==> src/rtl/Noc_parameters.sv <==
// Shared NoC types: flit layout, flit kinds, router state and output port indices.
package Noc_parameters;

    localparam int unsigned Noc_VC_Channel = 2;
    localparam int unsigned COORD_W        = 4;
    localparam int unsigned PAYLOAD_W      = 16;

    typedef enum logic [1:0] {
        HEAD     = 2'd0,
        BODY     = 2'd1,
        TAIL     = 2'd2,
        HEADTAIL = 2'd3
    } flit_type_e;

    typedef struct packed {
        flit_type_e           ftype;
        logic [COORD_W-1:0]   dest_x;
        logic [COORD_W-1:0]   dest_y;
        logic [PAYLOAD_W-1:0] payload;
    } flit_t;

    localparam int unsigned FLIT_W = $bits(flit_t);

    // One-hot output port positions on the route select
    localparam int unsigned PORT_LOCAL = 0;
    localparam int unsigned PORT_NORTH = 1;
    localparam int unsigned PORT_EAST  = 2;
    localparam int unsigned PORT_SOUTH = 3;
    localparam int unsigned PORT_WEST  = 4;

    typedef enum logic {
        IDLE   = 1'b0,
        ACTIVE = 1'b1
    } route_state_e;

endpackage

==> src/rtl/Noc_flit_interface.sv <==
// Flit link: valid/ready handshake forward, per-VC credit readiness backward.
interface Noc_flit_interface
    import Noc_parameters::*;
#(
    parameter int unsigned CHANNELS = Noc_VC_Channel
);
    logic                valid;
    logic                ready;
    flit_t               flit;
    logic [CHANNELS-1:0] vc_ready;

    modport sender   (output valid, output flit, input  ready, input  vc_ready);
    modport receiver (input  valid, input  flit, output ready, output vc_ready);
endinterface

==> src/rtl/noc_flit_fifo.sv <==
// Input flit FIFO with registered occupancy count and wrapping pointers.
module noc_flit_fifo
    import Noc_parameters::*;
#(
    parameter int unsigned DEPTH = 4
) (
    input  logic                     clk_i,
    input  logic                     rst_ni,
    input  logic                     in_valid_i,
    output logic                     in_ready_o,
    input  flit_t                    in_flit_i,
    output logic                     out_valid_o,
    input  logic                     out_ready_i,
    output flit_t                    out_flit_o,
    output logic [$clog2(DEPTH):0]   count_o
);
    localparam int unsigned PTR_W = $clog2(DEPTH);
    localparam int unsigned CNT_W = PTR_W + 1;

    flit_t            mem [DEPTH];
    logic [PTR_W-1:0] wr_ptr_q, wr_ptr_d;
    logic [PTR_W-1:0] rd_ptr_q, rd_ptr_d;
    logic [CNT_W-1:0] count_q, count_d;
    logic             en_q;
    logic             push, pop;

    // Ready comes only from registered state; en_q holds it low until the first edge out of reset
    assign in_ready_o  = en_q && (count_q != CNT_W'(DEPTH));
    assign out_valid_o = (count_q != '0);
    assign out_flit_o  = mem[rd_ptr_q];
    assign count_o     = count_q;
    assign push        = in_valid_i && in_ready_o;
    assign pop         = out_valid_o && out_ready_i;

    // Next pointers and count; simultaneous push and pop leave the count unchanged
    always_comb begin
        wr_ptr_d = wr_ptr_q;
        rd_ptr_d = rd_ptr_q;
        count_d  = count_q;
        if (push) begin
            wr_ptr_d = wr_ptr_q + PTR_W'(1);
        end
        if (pop) begin
            rd_ptr_d = rd_ptr_q + PTR_W'(1);
        end
        case ({push, pop})
            2'b10:   count_d = count_q + CNT_W'(1);
            2'b01:   count_d = count_q - CNT_W'(1);
            default: count_d = count_q;
        endcase
    end

    // Pointer, count and enable registers
    always_ff @(posedge clk_i or negedge rst_ni) begin
        if (!rst_ni) begin
            wr_ptr_q <= '0;
            rd_ptr_q <= '0;
            count_q  <= '0;
            en_q     <= 1'b0;
        end else begin
            wr_ptr_q <= wr_ptr_d;
            rd_ptr_q <= rd_ptr_d;
            count_q  <= count_d;
            en_q     <= 1'b1;
        end
    end

    // Storage write; contents need no reset since count gates visibility
    always_ff @(posedge clk_i) begin
        if (push) begin
            mem[wr_ptr_q] <= in_flit_i;
        end
    end

endmodule

==> src/rtl/noc_route_compute.sv <==
// Router input stage: buffers flits, XY-routes each packet head, forwards the packet, drops stray body flits.
module noc_route_compute
    import Noc_parameters::*;
#(
    parameter int unsigned CHANNELS = Noc_VC_Channel,
    parameter int unsigned ENTRIES  = 5,
    parameter int unsigned DEPTH    = 4,
    parameter int unsigned X_ID     = 0,
    parameter int unsigned Y_ID     = 0
) (
    input  logic                 i_clk,
    input  logic                 i_rst_n,
    Noc_flit_interface.receiver  receiver_if,
    Noc_flit_interface.sender    sender_if,
    output logic [ENTRIES-1:0]   o_select,
    output logic                 o_err
);
    localparam int unsigned CNT_W = $clog2(DEPTH) + 1;
    localparam logic [COORD_W-1:0] MY_X = COORD_W'(X_ID);
    localparam logic [COORD_W-1:0] MY_Y = COORD_W'(Y_ID);

    route_state_e       state_q, state_d;
    logic [ENTRIES-1:0] select_q, select_d;
    logic               err_q, err_d;
    logic [ENTRIES-1:0] route_sel;

    flit_t              head;
    logic               fifo_out_valid;
    logic               fifo_out_ready;
    logic [CNT_W-1:0]   fifo_count;
    logic               is_head, is_last;
    logic               send_valid, transfer, drop;

    noc_flit_fifo #(
        .DEPTH (DEPTH)
    ) u_fifo (
        .clk_i       (i_clk),
        .rst_ni      (i_rst_n),
        .in_valid_i  (receiver_if.valid),
        .in_ready_o  (receiver_if.ready),
        .in_flit_i   (receiver_if.flit),
        .out_valid_o (fifo_out_valid),
        .out_ready_i (fifo_out_ready),
        .out_flit_o  (head),
        .count_o     (fifo_count)
    );

    assign receiver_if.vc_ready = sender_if.vc_ready[CHANNELS-1:0];
    assign sender_if.valid      = send_valid;
    assign sender_if.flit       = head;
    assign o_select             = select_q;
    assign o_err                = err_q;

    assign is_head = (head.ftype == HEAD) || (head.ftype == HEADTAIL);
    assign is_last = (head.ftype == TAIL) || (head.ftype == HEADTAIL);

    // Dimension-ordered route of the head flit: resolve X first, then Y
    always_comb begin
        route_sel = '0;
        if (head.dest_x > MY_X) begin
            route_sel[PORT_EAST] = 1'b1;
        end else if (head.dest_x < MY_X) begin
            route_sel[PORT_WEST] = 1'b1;
        end else if (head.dest_y > MY_Y) begin
            route_sel[PORT_NORTH] = 1'b1;
        end else if (head.dest_y < MY_Y) begin
            route_sel[PORT_SOUTH] = 1'b1;
        end else begin
            route_sel[PORT_LOCAL] = 1'b1;
        end
    end

    // FSM state register
    always_ff @(posedge i_clk or negedge i_rst_n) begin
        if (!i_rst_n) begin
            state_q <= IDLE;
        end else begin
            state_q <= state_d;
        end
    end

    // FSM next state: a head opens a packet, the last flit leaving closes it
    always_comb begin
        state_d = state_q;
        case (state_q)
            IDLE:    if (fifo_out_valid && is_head) state_d = ACTIVE;
            ACTIVE:  if (transfer && is_last)       state_d = IDLE;
            default: state_d = IDLE;
        endcase
    end

    // FSM outputs: forwarding handshake, stray-flit drop and route select hold
    always_comb begin
        send_valid     = (state_q == ACTIVE) && (fifo_count != '0);
        transfer       = send_valid && sender_if.ready;
        drop           = (state_q == IDLE) && fifo_out_valid && !is_head;
        fifo_out_ready = (state_q == ACTIVE) ? sender_if.ready : drop;
        err_d          = drop;
        select_d       = '0;
        if ((state_q == IDLE) && fifo_out_valid && is_head) begin
            select_d = route_sel;
        end else if ((state_q == ACTIVE) && !(transfer && is_last)) begin
            select_d = select_q;
        end
    end

    // Registered route select and error pulse
    always_ff @(posedge i_clk or negedge i_rst_n) begin
        if (!i_rst_n) begin
            select_q <= '0;
            err_q    <= 1'b0;
        end else begin
            select_q <= select_d;
            err_q    <= err_d;
        end
    end

endmodule

==> src/flat_wrapper.sv <==
// flat-port wrapper written by rule: the top's interface ports become plain ports
module noc_route_compute_flat import Noc_parameters::*;
#(
    parameter int unsigned CHANNELS = Noc_VC_Channel,
    parameter int unsigned ENTRIES  = 5,
    parameter int unsigned DEPTH    = 4,
    parameter int unsigned X_ID     = 0,
    parameter int unsigned Y_ID     = 0
)
  (i_clk, i_rst_n, o_select, o_err, receiver_if_valid, receiver_if_flit, receiver_if_ready, receiver_if_vc_ready, sender_if_valid, sender_if_flit, sender_if_ready, sender_if_vc_ready);
  Noc_flit_interface #(.CHANNELS(CHANNELS)) receiver_if_i ();
  Noc_flit_interface #(.CHANNELS(CHANNELS)) sender_if_i ();
  input  logic i_clk;
  input  logic i_rst_n;
  output logic [ENTRIES-1:0] o_select;
  output logic o_err;
  input wire logic [$bits(receiver_if_i.valid)-1:0] receiver_if_valid;
  input wire logic [$bits(receiver_if_i.flit)-1:0] receiver_if_flit;
  output wire logic [$bits(receiver_if_i.ready)-1:0] receiver_if_ready;
  output wire logic [$bits(receiver_if_i.vc_ready)-1:0] receiver_if_vc_ready;
  output wire logic [$bits(sender_if_i.valid)-1:0] sender_if_valid;
  output wire logic [$bits(sender_if_i.flit)-1:0] sender_if_flit;
  input wire logic [$bits(sender_if_i.ready)-1:0] sender_if_ready;
  input wire logic [$bits(sender_if_i.vc_ready)-1:0] sender_if_vc_ready;
  assign receiver_if_i.valid = receiver_if_valid;
  assign receiver_if_i.flit = receiver_if_flit;
  assign receiver_if_ready = receiver_if_i.ready;
  assign receiver_if_vc_ready = receiver_if_i.vc_ready;
  assign sender_if_valid = sender_if_i.valid;
  assign sender_if_flit = sender_if_i.flit;
  assign sender_if_i.ready = sender_if_ready;
  assign sender_if_i.vc_ready = sender_if_vc_ready;
  noc_route_compute #(.CHANNELS(CHANNELS), .ENTRIES(ENTRIES), .DEPTH(DEPTH), .X_ID(X_ID), .Y_ID(Y_ID)) u_core (.i_clk(i_clk), .i_rst_n(i_rst_n), .receiver_if(receiver_if_i), .sender_if(sender_if_i), .o_select(o_select), .o_err(o_err));
endmodule
==> config.mk <==
export PLATFORM = asap7
export DESIGN_NAME = noc_route_compute_flat
export DESIGN_NICKNAME = d
export VERILOG_FILES = /design/src/rtl/Noc_parameters.sv /design/src/rtl/Noc_flit_interface.sv /design/src/rtl/noc_flit_fifo.sv /design/src/rtl/noc_route_compute.sv /design/src/flat_wrapper.sv
export SDC_FILE = /design/constraint.sdc
export NUM_CORES = 1
export LEC_CHECK = 0
export BUFFER_PORTS_ARGS = -buffer_cell BUFx2_ASAP7_75t_R
export CAP_MARGIN = 20
export CORE_MARGIN = 0.75
export CORE_UTILIZATION = 42
export CORNER = WC
export CTS_CLUSTER_SIZE = 25
export DETAILED_ROUTE_END_ITERATION = 6
export PLACE_DENSITY_LB_ADDON = 0.1
export SLEW_MARGIN = 0
export SYNTH_ARGS = -nofsm -noshare
export SYNTH_HDL_FRONTEND = slang
export SYNTH_SLANG_ARGS = --single-unit
==> constraint.sdc <==
# times in ps, capacitances in fF
create_clock -name i_clk -period 550 [get_ports i_clk]
set_input_delay 110 -clock i_clk [delete_from_list [all_inputs] [get_ports i_clk]]
set_output_delay 110 -clock i_clk [all_outputs]
set_load 10 [all_outputs]
# Word level (Yosys, flattened, before mapping)
# Memory sizes are Yosys's and may differ from the RTL's.
# Cells that the tools add are included.
[word_totals]
regBits = 15
latchBits = 0
ram_bits = 104
mem_bits_ro = 0
input_bits = 32
out_inout_bits = 36
elab_cells = 52
mem_count = 1
[classes]
n_addsub = 4
multipliers = 0
n_div = 0
order_cmp = 2
n_eq_ne = 6
n_shift = 0
mux = 13
bitwise = 1
reduce_logical = 18
[mem_list]
columns = ["name", "words", "width", "read_ports", "rd_clocked_by_memory_dff", "wr", "line_no", "text"]
rows = [
  ["u_core.u_fifo.mem", 4, 26, 1, 0, 1, "noc_flit_fifo.sv:20", "flit_t mem [DEPTH];"],
]
[ops]
columns = ["operator", "count"]
rows = [
  ["1-bit logical AND", 11],
  ["5-bit 2-to-1 mux", 2],
  ["4-bit by 1-bit > comparator with 1-bit output (second input constant)", 2],
  ["1-bit 2-to-1 mux", 8],
  ["2-bit == test (second input constant)", 3],
  ["3-bit case mux with 2 select lines", 1],
  ["2-bit by 1-bit adder with 2-bit output (second input constant)", 2],
  ["3-bit by 1-bit adder with 3-bit output (second input constant)", 1],
  ["3-bit != test (second input constant)", 1],
  ["3-bit nonzero test", 1],
  ["3-bit by 1-bit subtractor with 3-bit output (second input constant)", 1],
  ["2-bit by 1-bit == test with 1-bit output (second input constant)", 1],
  ["1-bit logical NOT", 2],
  ["2-bit logical NOT", 1],
  ["1-bit logical OR", 2],
  ["2-bit 2-to-1 mux", 1],
  ["2-bit by 1-bit != test with 1-bit output (second input constant)", 1],
  ["1-bit case mux with 2 select lines", 1],
  ["2-bit nonzero test", 1],
  ["1-bit inverter", 1],
]

# Depth between registers and ports, before layout
# Gate-level depths: netlist (run 1).
# An unclocked memory read counts as a cell.
[logic_depth]
ltp_word = 9
ltp_mapped = 9
ltp_nobuf = 6

# Modules after synthesis
# From an unflattened synthesis (run 1), not the netlist that was laid out.
[unflattened]
hier_cells = 695
area_unflattened_um2 = 84.112
[modules_own_cells]
columns = ["mod", "instances", "cells_per_inst", "area_per_inst_um2", "seq_area_each_um2"]
rows = [
  ["noc_flit_fifo", 1, 661, 79.884, 33.359],
  ["noc_route_compute", 1, 34, 4.228, 1.895],
]

# Least setup slack after synthesis (run 1)
# OpenSTA, ideal clock, no wires.
[synth_timing]
path_type = "register -> output"
start = "reg u_core.u_fifo.rd_ptr_q[0]"
end = "out sender_if_flit[12]"
arrival_time_ps = 470.9
required_time_ps = 440.0
slack_ps = -30.9
path_stages_with_launch = 9
n_path_buf = 5
path_cell_list = "DFFASRHQNx1 > BUFx12f > BUFx3 > BUFx2 > BUFx2 > BUFx2 > OR2x2 > OAI21x1 > AO21x1"
[synth_via]
elab_chain_len = 1
[synth_lines]
columns = ["item", "line_no", "text"]
rows = [
  ["from (decl)", "noc_flit_fifo.sv:22", "logic [PTR_W-1:0] rd_ptr_q, rd_ptr_d;"],
  ["from (signal assigned)", "noc_flit_fifo.sv:62", "rd_ptr_q <= rd_ptr_d;"],
  ["memory read 4 x 26 bit", "--", ""],
  ["to (decl)", "flat_wrapper.sv:22", "output wire logic [$bits(sender_if_i.flit)-1:0] sender_if_flit;"],
]
# No other way between the ends.

# Worst setup path in the final report (run 1)
[layout_timing]
start = "reg u_core.u_fifo.rd_ptr_q[0]"
end = "out sender_if_flit[18]"
# The elaborated chain is that of the path after synthesis.

==> results by group, run 1 <==
Floorplan
  – Die height: 15.3 µm
  – Width of the die: 15.3 µm
  – Core area: 185 µm²
  – # IOs: 68
  – Full die area: 233 µm²
  – Rows: 50
  – Initial Util: 43.0%

Clock network
  – CTS sink count: 117
  – Worst skew pair latency: 121 ps
  – H-tree levels: 4
  – Total CTS buffers: 17
  – Root Driver: BUFx4
  – CTS tree: done
  – CTS max path bufs: 2
  – Clock transition at path regs: 21 ps

Yosys
  – Ranking of synthesized cells by area: DFFHQNx1, AO21x1, NOR2x1
  – Synth warn: 1
  – Mean Syn Cell Area: 0.131 µm²
  – #FFs+latches synth: 117
  – Distinct cell type count after synthesis: 33
  – Cells after Synth: 607
  – Compound-Gate Fraction of Synth Area: 24.9%
  – Leading area contributor after synthesis: DFFHQNx1
  – Top-area cell type share of the netlist area: 38.1%
  – Post-synthesis adder-cell area fraction: 0%
  – Post-synthesis cell area: 79.6 µm²
  – Sequential cell area fraction in the yosys report: 44.3%
  – Simple-Gate Fraction of Synth Area: 21.5%
  – Post-synthesis xor/xnor area fraction: 1.41%
  – Largest family of logic cells by synthesized area: compound AO/OA/AOI/OAI gates

Detailed routing
  – Initial DRC count: 150
  – DRC violations left: 0
  – Avg WL per Cell: 1.91 µm
  – Routed vias: 5,327
  – DRT Wirelength: 1.53 mm
  – Routed length on M2: 657 µm
  – WL M3: 707 µm
  – M4 wire length: 120 µm
  – Routed Antenna Nets: 0
  – TritonRoute pass-1 iters: 3
  – Vias per cell: 6.63
  – Top Metal Used: M5

Final layout
  – Nets@finish: 723
  – Antenna Cells: 0
  – Commonest non-fill, non-tap cell in the layout: AO21x1
  – Area grow syn2layout: 19.4%
  – Final Core Density: 51.3%
  – Most frequent cells in the layout: AO21x1, DFFHQNx1, NOR2x1
  – Share of layout cells above drive strength 1: 33.6%

Global routing
  – Pin count of the biggest net entering global routing: 43
  – Vias in the first global route: 5,019
  – Total gr overflow: 0
  – GRT Overall Usage: 8.55%
  – First-pass GRT wire length: 2.47 mm

STA
  – Fin crit period: 571 ps
  – RSZ-0062 raised after global routing: true
  – Setup violators final: 26
  – Clock skew: 8.22 ps
  – Period utilization: 104%
  – Max_slew headroom: 57.4%
  – Hold Vio Cnt, Final: 0
  – Achievable Freq: 1.75 GHz
  – Worst-margin pin slew: 136 ps
  – Final worst slack: -20.5 ps
  – Final Max Slew Viols: 0

Place
  – DP Wirelength: 954 µm
  – Port bufs: 61
  – GPL Wtd Cong: 0.553

Worst setup path
  – Endpoint type of the worst setup path: primary output
  – Worst-path fanout max: 8
  – Crit start category: flip-flop
  – Critical path type: reg -> out
  – Worst Path Required: 440 ps
  – Worst Path Arrival: 461 ps

Run status
  – Status: finished with violations
  – Failing checks: negative setup slack

Min path
  – Hold Path Class: in -> async

Run
  – Max Cap Viol: 0
-- synth_stat cells --
cell type and instances:
AO21x2 4, NAND2x1 36, OR4x1 4, AO21x1 123, AO32x1 1, TIEHIx1 1, AND2x2 6, BUFx2 35
OR2x2 26, OA211x2 30, OR3x1 7, DFFASRHQNx1 13, DFFHQNx1 104, INVx2 1, INVx1 40, TIELOx1 1
INVx3 1, AND3x4 1, XNOR2x2 7, NOR2x1 103, BUFx12f 2, OAI21x1 25, AOI221x1 1, AND4x1 2
AND3x1 4, AOI211x1 1, OAI22x1 1, OA21x2 9, AO211x2 3, OR5x1 2, BUFx6f 2, NOR3x1 1
BUFx3 10
-- flip-flops by register name (all words and copies together) (netlist names) --
signal / flops
u_core.o_err: 1
u_core.o_select: 3
u_core.state_q: 1
u_core.u_fifo.count_o: 3
u_core.u_fifo.en_q: 1
u_core.u_fifo.mem: 104
u_core.u_fifo.rd_ptr_q: 2
u_core.u_fifo.wr_ptr_q: 2
-- worst max-delay path, stage by stage (launching register included) --
cell         delay, ps
DFFASRHQNx1         89
BUFx6f              38
BUFx12f             30
BUFx12f             28
NAND2x1             13
OA211x2             53
AO21x1              44
BUFx6f              40
-- per-layer routing --
layer	vias to the layer above	global-route usage (%)
M1	2158	-
M2	2883	19.9
M3	236	16.2
M4	50	3.34
M5	0	2.53
M6	0	0
M7	-	0
-- final cells by class --
cell class	instances	area, µm²
clock inverters	4	0.321
multi-input cells	397	38.4
flip-flops and latches	117	35.3
clock buffers	27	5.16
inverters	42	1.97
tie cells	16	0.700
repair buffers	100	10.3
well taps	100	2.92
fillers	938	90.2
-- kinds of logic (layout without fill, tap and decap cells) --
group | after synthesis | after routing
compound gates | 198 | 198
xor+xnor | 7 | 7
buf+inv | 91 | 173
flops | 117 | 117
other cells | 2 | 16
simple gates | 192 | 192
-- metrics by stage --
stage               instances  TNS (ps)  hold WS, ps  setup WS [ps]  cell area [µm²]
floorplan                 621         0         79.7           6.89             80.4
global placement          749         0         83.2           43.2             85.0
detailed placement        749         0         84.0           39.3             85.0
CTS                       798      -222         17.0          -15.9             94.5
global route              803      -728         13.4          -35.6             95.0
finish                    803      -303         16.3          -20.5             95.0
-- repair_timing --
action,in CTS,in global routing
pin swaps,2,3
resized for setup,83,4
hold endpoints to repair,13,0
hold buffers,1,0
setup buffers,12,4
gates cloned,5,1
endpoints found under the setup margin,26,26
-- worst paths after layout --
kind | slack, ps | start | endpoint | cells after the start
max | -21 | u_core.u_fifo.rd_ptr_q[0] | sender_if_flit[18] | 7
min | 16 | i_rst_n | u_core.u_fifo.count_o[2] | 2
max reg2reg | 11 | u_core.u_fifo.rd_ptr_q[0] | u_core.o_select[1] | 10
min reg2reg | 83 | u_core.o_select[1] | u_core.o_select[1] | 1
max in group asynchronous | 494 | i_rst_n | u_core.u_fifo.wr_ptr_q[1] | 2
min in group i_clk | 27 | receiver_if_flit[19] | u_core.u_fifo.mem[0][19] | 2
Power of run 1 is left out: the tool's default activity adds up to more than one toggle a clock period on the data nets, which glitch-free logic cannot reach.
==> run 2: changes to the inputs <==
- CORE_ASPECT_RATIO: unset -> 1.2
==> run 2 against run 1 <==
- the run still ends with negative setup slack unresolved
- critical endpoint is now sender_if_flit[16]
- first-iteration DRC count is 9.3% lower
- non-clock buffer count decreased by 16
- routed wire length decreased by 3.6%
- core utilization barely moved
- largest cell class unchanged
- global-route usage down 0.43 points
- via count shrank 2.7%
- worst setup slack better by 8.2 ps
==> results by group, run 2 (same netlist as run 1, synthesis figures left out) <==
Place
  – Placed Cells: 759 (+1.3%)
  – Port bufs: 61 (unchanged)
  – GPL Wtd Cong: 0.533 (-3.7%)
  – DP Wirelength: 936 µm (-1.9%)
  – Post-Place Setup Slack: 32.3 ps (-7.06 ps)

STA
  – Setup violators final: 26 (unchanged)
  – RSZ-0062 raised after global routing: true
  – Max_slew headroom: 58.0% (+0.57 points)
  – Fin crit period: 562 ps (-8.15 ps)
  – Worst-margin pin slew: 134 ps (-1.82 ps)
  – Final Max Slew Viols: 0 (unchanged)
  – Period utilization: 102% (-1.5 points)
  – Final worst slack: -12.4 ps (+8.15 ps)
  – Achievable Freq: 1.78 GHz (+1.4%)
  – Hold Vio Cnt, Final: 0 (unchanged)
  – Clock skew: 7.49 ps (-0.731 ps)

Final layout
  – Share of layout cells above drive strength 1: 32.1% (-1.4 points)
  – Filler Cell Count: 955 (+1.8%)
  – Area grow syn2layout: 20.1%
  – Most frequent cells in the layout: AO21x1, DFFHQNx1, NOR2x1
  – Biggest register: u_core.u_fifo.mem
  – Nets@finish: 707 (-2.2%)
  – Area of the multi-input gates: 38.4 µm² (unchanged)
  – Final Non-Filler Cells: 798 (-0.62%)
  – Sequential cell area: 35.3 µm² (unchanged)
  – Antenna Cells: 0 (unchanged)
  – Commonest non-fill, non-tap cell in the layout: AO21x1
  – Max FFs per register: 104 (unchanged)

Clock network
  – Root Driver: BUFx4
  – CTS max path bufs: 2 (unchanged)
  – H-tree levels: 4 (unchanged)
  – Clock transition at path regs: 22 ps (about the same)
  – CTS tree: done
  – Total CTS buffers: 17 (unchanged)
  – Worst skew pair latency: 122 ps (about the same)
  – CTS sink count: 117 (unchanged)

Run status
  – Status: finished with violations
  – Failing checks: negative setup slack

Floorplan
  – Core area: 186 µm² (+0.47%)
  – Die height: 16.6 µm (+8.6%)
  – Full die area: 233 µm² (about the same)
  – Initial Util: 42.8% (-0.20 points)
  – # IOs: 68 (unchanged)
  – Rows: 55 (+10%)
  – Width of the die: 14.1 µm (-7.9%)

Worst setup path
  – Worst Path Arrival: 452 ps (-8 ps)
  – Worst-path fanout max: 27 (+19)
  – Endpoint type of the worst setup path: primary output
  – Worst Path Required: 440 ps (about the same)
  – Crit start category: flip-flop
  – Critical path type: reg -> out

Detailed routing
  – Initial DRC count: 136 (-9.3%)
  – DRT Wirelength: 1.48 mm (-3.6%)
  – Vias per cell: 6.50 (-2.1%)
  – WL M3: 707 µm (unchanged)
  – TritonRoute pass-1 iters: 4 (+1)
  – Avg WL per Cell: 1.85 µm (-3.0%)
  – Routed length on M2: 623 µm (-5.2%)
  – M4 wire length: 98 µm (-18%)
  – Routed vias: 5,185 (-2.7%)
  – Routed Antenna Nets: 0 (unchanged)
  – DRC violations left: 0 (unchanged)

Global routing
  – Total gr overflow: 0 (unchanged)
  – GRT Overall Usage: 8.13% (-0.43 points)
  – Pin count of the biggest net entering global routing: 53 (+23%)
  – Vias in the first global route: 5,081 (+1.2%)
  – First-pass GRT wire length: 2.39 mm (-3.1%)

Run
  – Max Cap Viol: 0 (unchanged)

Min path
  – Hold Path Class: in -> async
run 2: layout make-up:
cell class | instances | area share (%)
clock buffers | 24 | 6.73
clock inverters | 8 | 0.732
inverters | 42 | 2.03
multi-input cells | 397 | 40.2
flip-flops and latches | 117 | 36.9
well taps | 110 | 3.36
tie cells | 16 | 0.732
repair buffers | 84 | 9.34
run 2: stage by stage:
| stage | utilization [%] | hold slack (ps) | area (µm²) | TNS [ps] |
|---|---|---|---|---|
| after detailed placement | 45.9 | 85.3 | 85.3 | 0 |
| after CTS | 51.3 | 13.0 | 95.5 | -221 |
| after global routing | 51.4 | 11.3 | 95.5 | -583 |
| final | 51.4 | 14.1 | 95.5 | -173 |
| after floorplan | - | 79.7 | 80.4 | 0 |
| after global placement | 45.9 | 83.5 | 85.3 | 0 |
run 2: final timing paths:
kind	end	from	cells past startpoint	slack, ps
max	sender_if_flit[16]	u_core.u_fifo.rd_ptr_q[0]	6	-12
min	u_core.u_fifo.count_o[2]	i_rst_n	2	14
max reg2reg	u_core.o_select[1]	u_core.u_fifo.rd_ptr_q[0]	8	50
min reg2reg	u_core.o_select[1]	u_core.o_select[1]	1	83
max in group asynchronous	u_core.u_fifo.count_o[0]	i_rst_n	2	498
min in group i_clk	u_core.u_fifo.mem[3][4]	receiver_if_flit[4]	2	25
run 2: critical path, cell delays in order (launching register included):
cell and delay (ps):
DFFASRHQNx1 86, BUFx6f 42, BUFx12f 40, NAND2x1 17
OA211x2 53, AO21x1 43, BUFx6f 40
run 2: per-layer routing:
| layer | GRT usage (%) | vias to the layer above |
|---|---|---|
| M7 | 0 | - |
| M6 | 0.0279 | 0 |
| M5 | 2.70 | 2 |
| M4 | 2.90 | 54 |
| M3 | 15.9 | 214 |
| M2 | 18.3 | 2788 |
| M1 | - | 2127 |
run 2: timing repair:
| item | CTS | global route |
|---|---|---|
| hold buffers | 1 | 0 |
| setup buffers | 5 | 0 |
| gates cloned | 1 | 0 |
| hold endpoints to repair | 13 | 0 |
| setup endpoints to repair | 26 | 26 |
| resized for setup | 100 | 1 |
Power of run 2 is left out for the same reason.
==> run 3: changes to the inputs <==
- TNS_END_PERCENT: unset -> 30
- clock period: 550 -> 730 ps (I/O delays scaled with it)
==> run 3 against run 2 <==
- the run now ends clean
- sequential cell count is the same
- clock-buffer cell count grew 2
- sequential share of layout area grew 2.4 points
- worst hold slack better by 17 ps
- die area did not move
- global-route usage is 0.29 points lower
- cell count decreased by 1.6%
- via count down 2.1%
- routed wire length is 3.7% lower
- clock skew increased by 0.44 ps
- core utilization down 3.1 points
- first-iteration DRC count decreased by 27%
==> results by group, run 3 (same netlist as run 1, synthesis figures left out) <==
Run status
  – Status: completed

Final layout
  – Area grow syn2layout: 12.8%
  – Most frequent cells in the layout: AO21x1, DFFHQNx1, NOR2x1
  – Final Non-Filler Cells: 785 (-1.6%)
  – Filler Cell Count: 969 (+1.5%)
  – Antenna Cells: 0 (unchanged)
  – Biggest register: u_core.u_fifo.mem
  – Fin area: 89.8 µm² (-6.1%)
  – Max FFs per register: 104 (unchanged)
  – Final Core Density: 48.2% (-3.1 points)
  – Share of layout cells above drive strength 1: 28.3% (-3.8 points)
  – Nets@finish: 695 (-1.7%)
  – Commonest non-fill, non-tap cell in the layout: AO21x1

Floorplan
  – Rows: 55 (unchanged)
  – Die height: 16.6 µm (unchanged)
  – Width of the die: 14.1 µm (unchanged)
  – Initial Util: 42.8% (unchanged)
  – Full die area: 233 µm² (unchanged)
  – # IOs: 68 (unchanged)
  – Core area: 186 µm² (unchanged)

Clock network
  – Total CTS buffers: 17 (unchanged)
  – CTS sink count: 117 (unchanged)
  – Root Driver: BUFx4
  – CTS tree: done
  – H-tree levels: 4 (unchanged)
  – Post-CTS Setup Bufs: 0 (-5)
  – Clock transition at path regs: 21 ps (about the same)
  – CTS max path bufs: 2 (unchanged)
  – Worst skew pair latency: 122 ps (about the same)

Detailed routing
  – Routed Antenna Nets: 0 (unchanged)
  – Routed vias: 5,074 (-2.1%)
  – Avg WL per Cell: 1.81 µm (-2.1%)
  – DRC violations left: 0 (unchanged)
  – Initial DRC count: 99 (-27%)
  – Vias per cell: 6.46 (-0.52%)
  – DRT Wirelength: 1.42 mm (-3.7%)
  – TritonRoute pass-1 iters: 4 (unchanged)

Power
  – Peak VDD IR: 0.00253 V
  – Leakage: 955 nW
  – PwrDens: 11,800 nW/µm²
  – Pwr Total: 1.06 mW

STA
  – Max_slew headroom: 35.3% (-23 points)
  – Setup violators final: 0 (-100%)
  – Achievable Freq: 1.46 GHz
  – Period utilization: 94.0%
  – Clock skew: 7.93 ps (+0.438 ps)
  – Hold Vio Cnt, Final: 0 (unchanged)
  – Final hold slack: 30.8 ps (+16.7 ps)
  – Setup_tns: 0 ps (+173 ps)
  – RSZ-0062 raised after global routing: false
  – Fin crit period: 686 ps
  – Final Max Slew Viols: 0 (unchanged)
  – Worst-margin pin slew: 207 ps (+72.7 ps)
  – Final worst slack: 43.7 ps (+56.0 ps)

Place
  – Placed Cells: 754 (-0.66%)
  – Placement Cell Area: 84.4 µm² (-1.1%)
  – Post-Place Setup Slack: 140 ps (+108 ps)
  – Port bufs: 61 (unchanged)
  – DP Wirelength: 912 µm (-2.5%)
  – GPL Wtd Cong: 0.538 (+1.0%)

Worst setup path
  – Crit path buffers/inverters: 2 (-1)
  – FF-to-FF setup slack: 155 ps (+105 ps)
  – Worst Path Required: 584 ps (+144 ps)
  – Crit Reg-Reg Startpoint: u_core.u_fifo.rd_ptr_q[0]
  – Worst-path fanout max: 59 (+120%)
  – Critical path's top delay family: buffers and inverters
  – R2r worst-path depth: 7 (-1)
  – CP peak stage delay: 114 ps (+28 ps)
  – Critical path type: reg -> out
  – Endpoint type of the worst setup path: primary output
  – Reg2reg end: u_core.o_select[1]
  – Worst Path Arrival: 540 ps (+88 ps)
  – Stages on the worst setup path: 5 (-1)
  – Crit start category: flip-flop
  – Crit-path cells: BUFx4, OR2x2, OAI21x1, AO21x2, BUFx2
  – Critical-path top delay cell: BUFx4

Global routing
  – Vias in the first global route: 4,945 (-2.7%)
  – GR Util M2: 17.8% (-0.50 points)
  – Total gr overflow: 0 (unchanged)
  – Pin count of the biggest net entering global routing: 60 (+13%)
  – GR Util M4: 2.71% (-0.19 points)
  – GRT Overall Usage: 7.84% (-0.29 points)
  – M3 Use GR: 15.3% (-0.68 points)
  – First-pass GRT wire length: 2.32 mm (-3.2%)
  – Grt peak-use layer: M2

Run
  – Max Cap Viol: 0 (unchanged)

Min path
  – Hold Path Class: in -> async
## run 3: layer usage
| layer | wire length (µm) | vias up |
|---|---|---|
| M7 | 0 | - |
| M6 | 0 | 0 |
| M5 | 44 | 2 |
| M4 | 93 | 47 |
| M3 | 676 | 192 |
| M2 | 607 | 2731 |
| M1 | - | 2102 |
## run 3: worst max path at each step
stage	from	to	slack, ps
after floorplan	u_core.u_fifo.rd_ptr_q[0]	sender_if_flit[12]	113
after global placement	u_core.u_fifo.rd_ptr_q[0]	u_core.o_select[1]	149
after CTS	u_core.u_fifo.rd_ptr_q[0]	sender_if_flit[5]	20
after detailed placement	u_core.u_fifo.rd_ptr_q[0]	u_core.o_select[1]	140
final	u_core.u_fifo.rd_ptr_q[0]	sender_if_flit[20]	44
after global routing	u_core.u_fifo.rd_ptr_q[0]	sender_if_flit[20]	18
## run 3: what timing repair did
action / in CTS / in global routing
hold buffers: 0 / 0
setup endpoints to repair: 0 / 2
resized for setup: 0 / 1
## run 3: worst register-to-register path: stages (launching register included)
cell	delay [ps]
DFFASRHQNx1	102
BUFx4	115
OR2x2	81
OAI21x1	16
AO21x2	45
OR4x1	67
OR5x1	88
OAI22x1	26
## run 3: final cells by class
class	count	area (µm²)	share of cell area (%)
Tie cell	16	0.700	0.780
Inverter	42	1.88	2.10
Clock inverter	5	0.394	0.439
Multi-Input combinational cell	397	38.1	42.4
Sequential cell	117	35.3	39.3
Clock buffer	26	4.91	5.47
Tap cell	110	3.21	3.57
Timing Repair Buffer	72	5.31	5.91
## run 3: power by group
| part | internal, mW | switching, mW | total [mW] |
|---|---|---|---|
| combinational | 0.227 | 0.310 | 0.538 |
| sequential | 0.289 | 0.0604 | 0.349 |
| clock | 0.110 | 0.0601 | 0.170 |
| total | 0.625 | 0.431 | 1.06 |
Note: power is estimated with default switching activity, not from simulation.
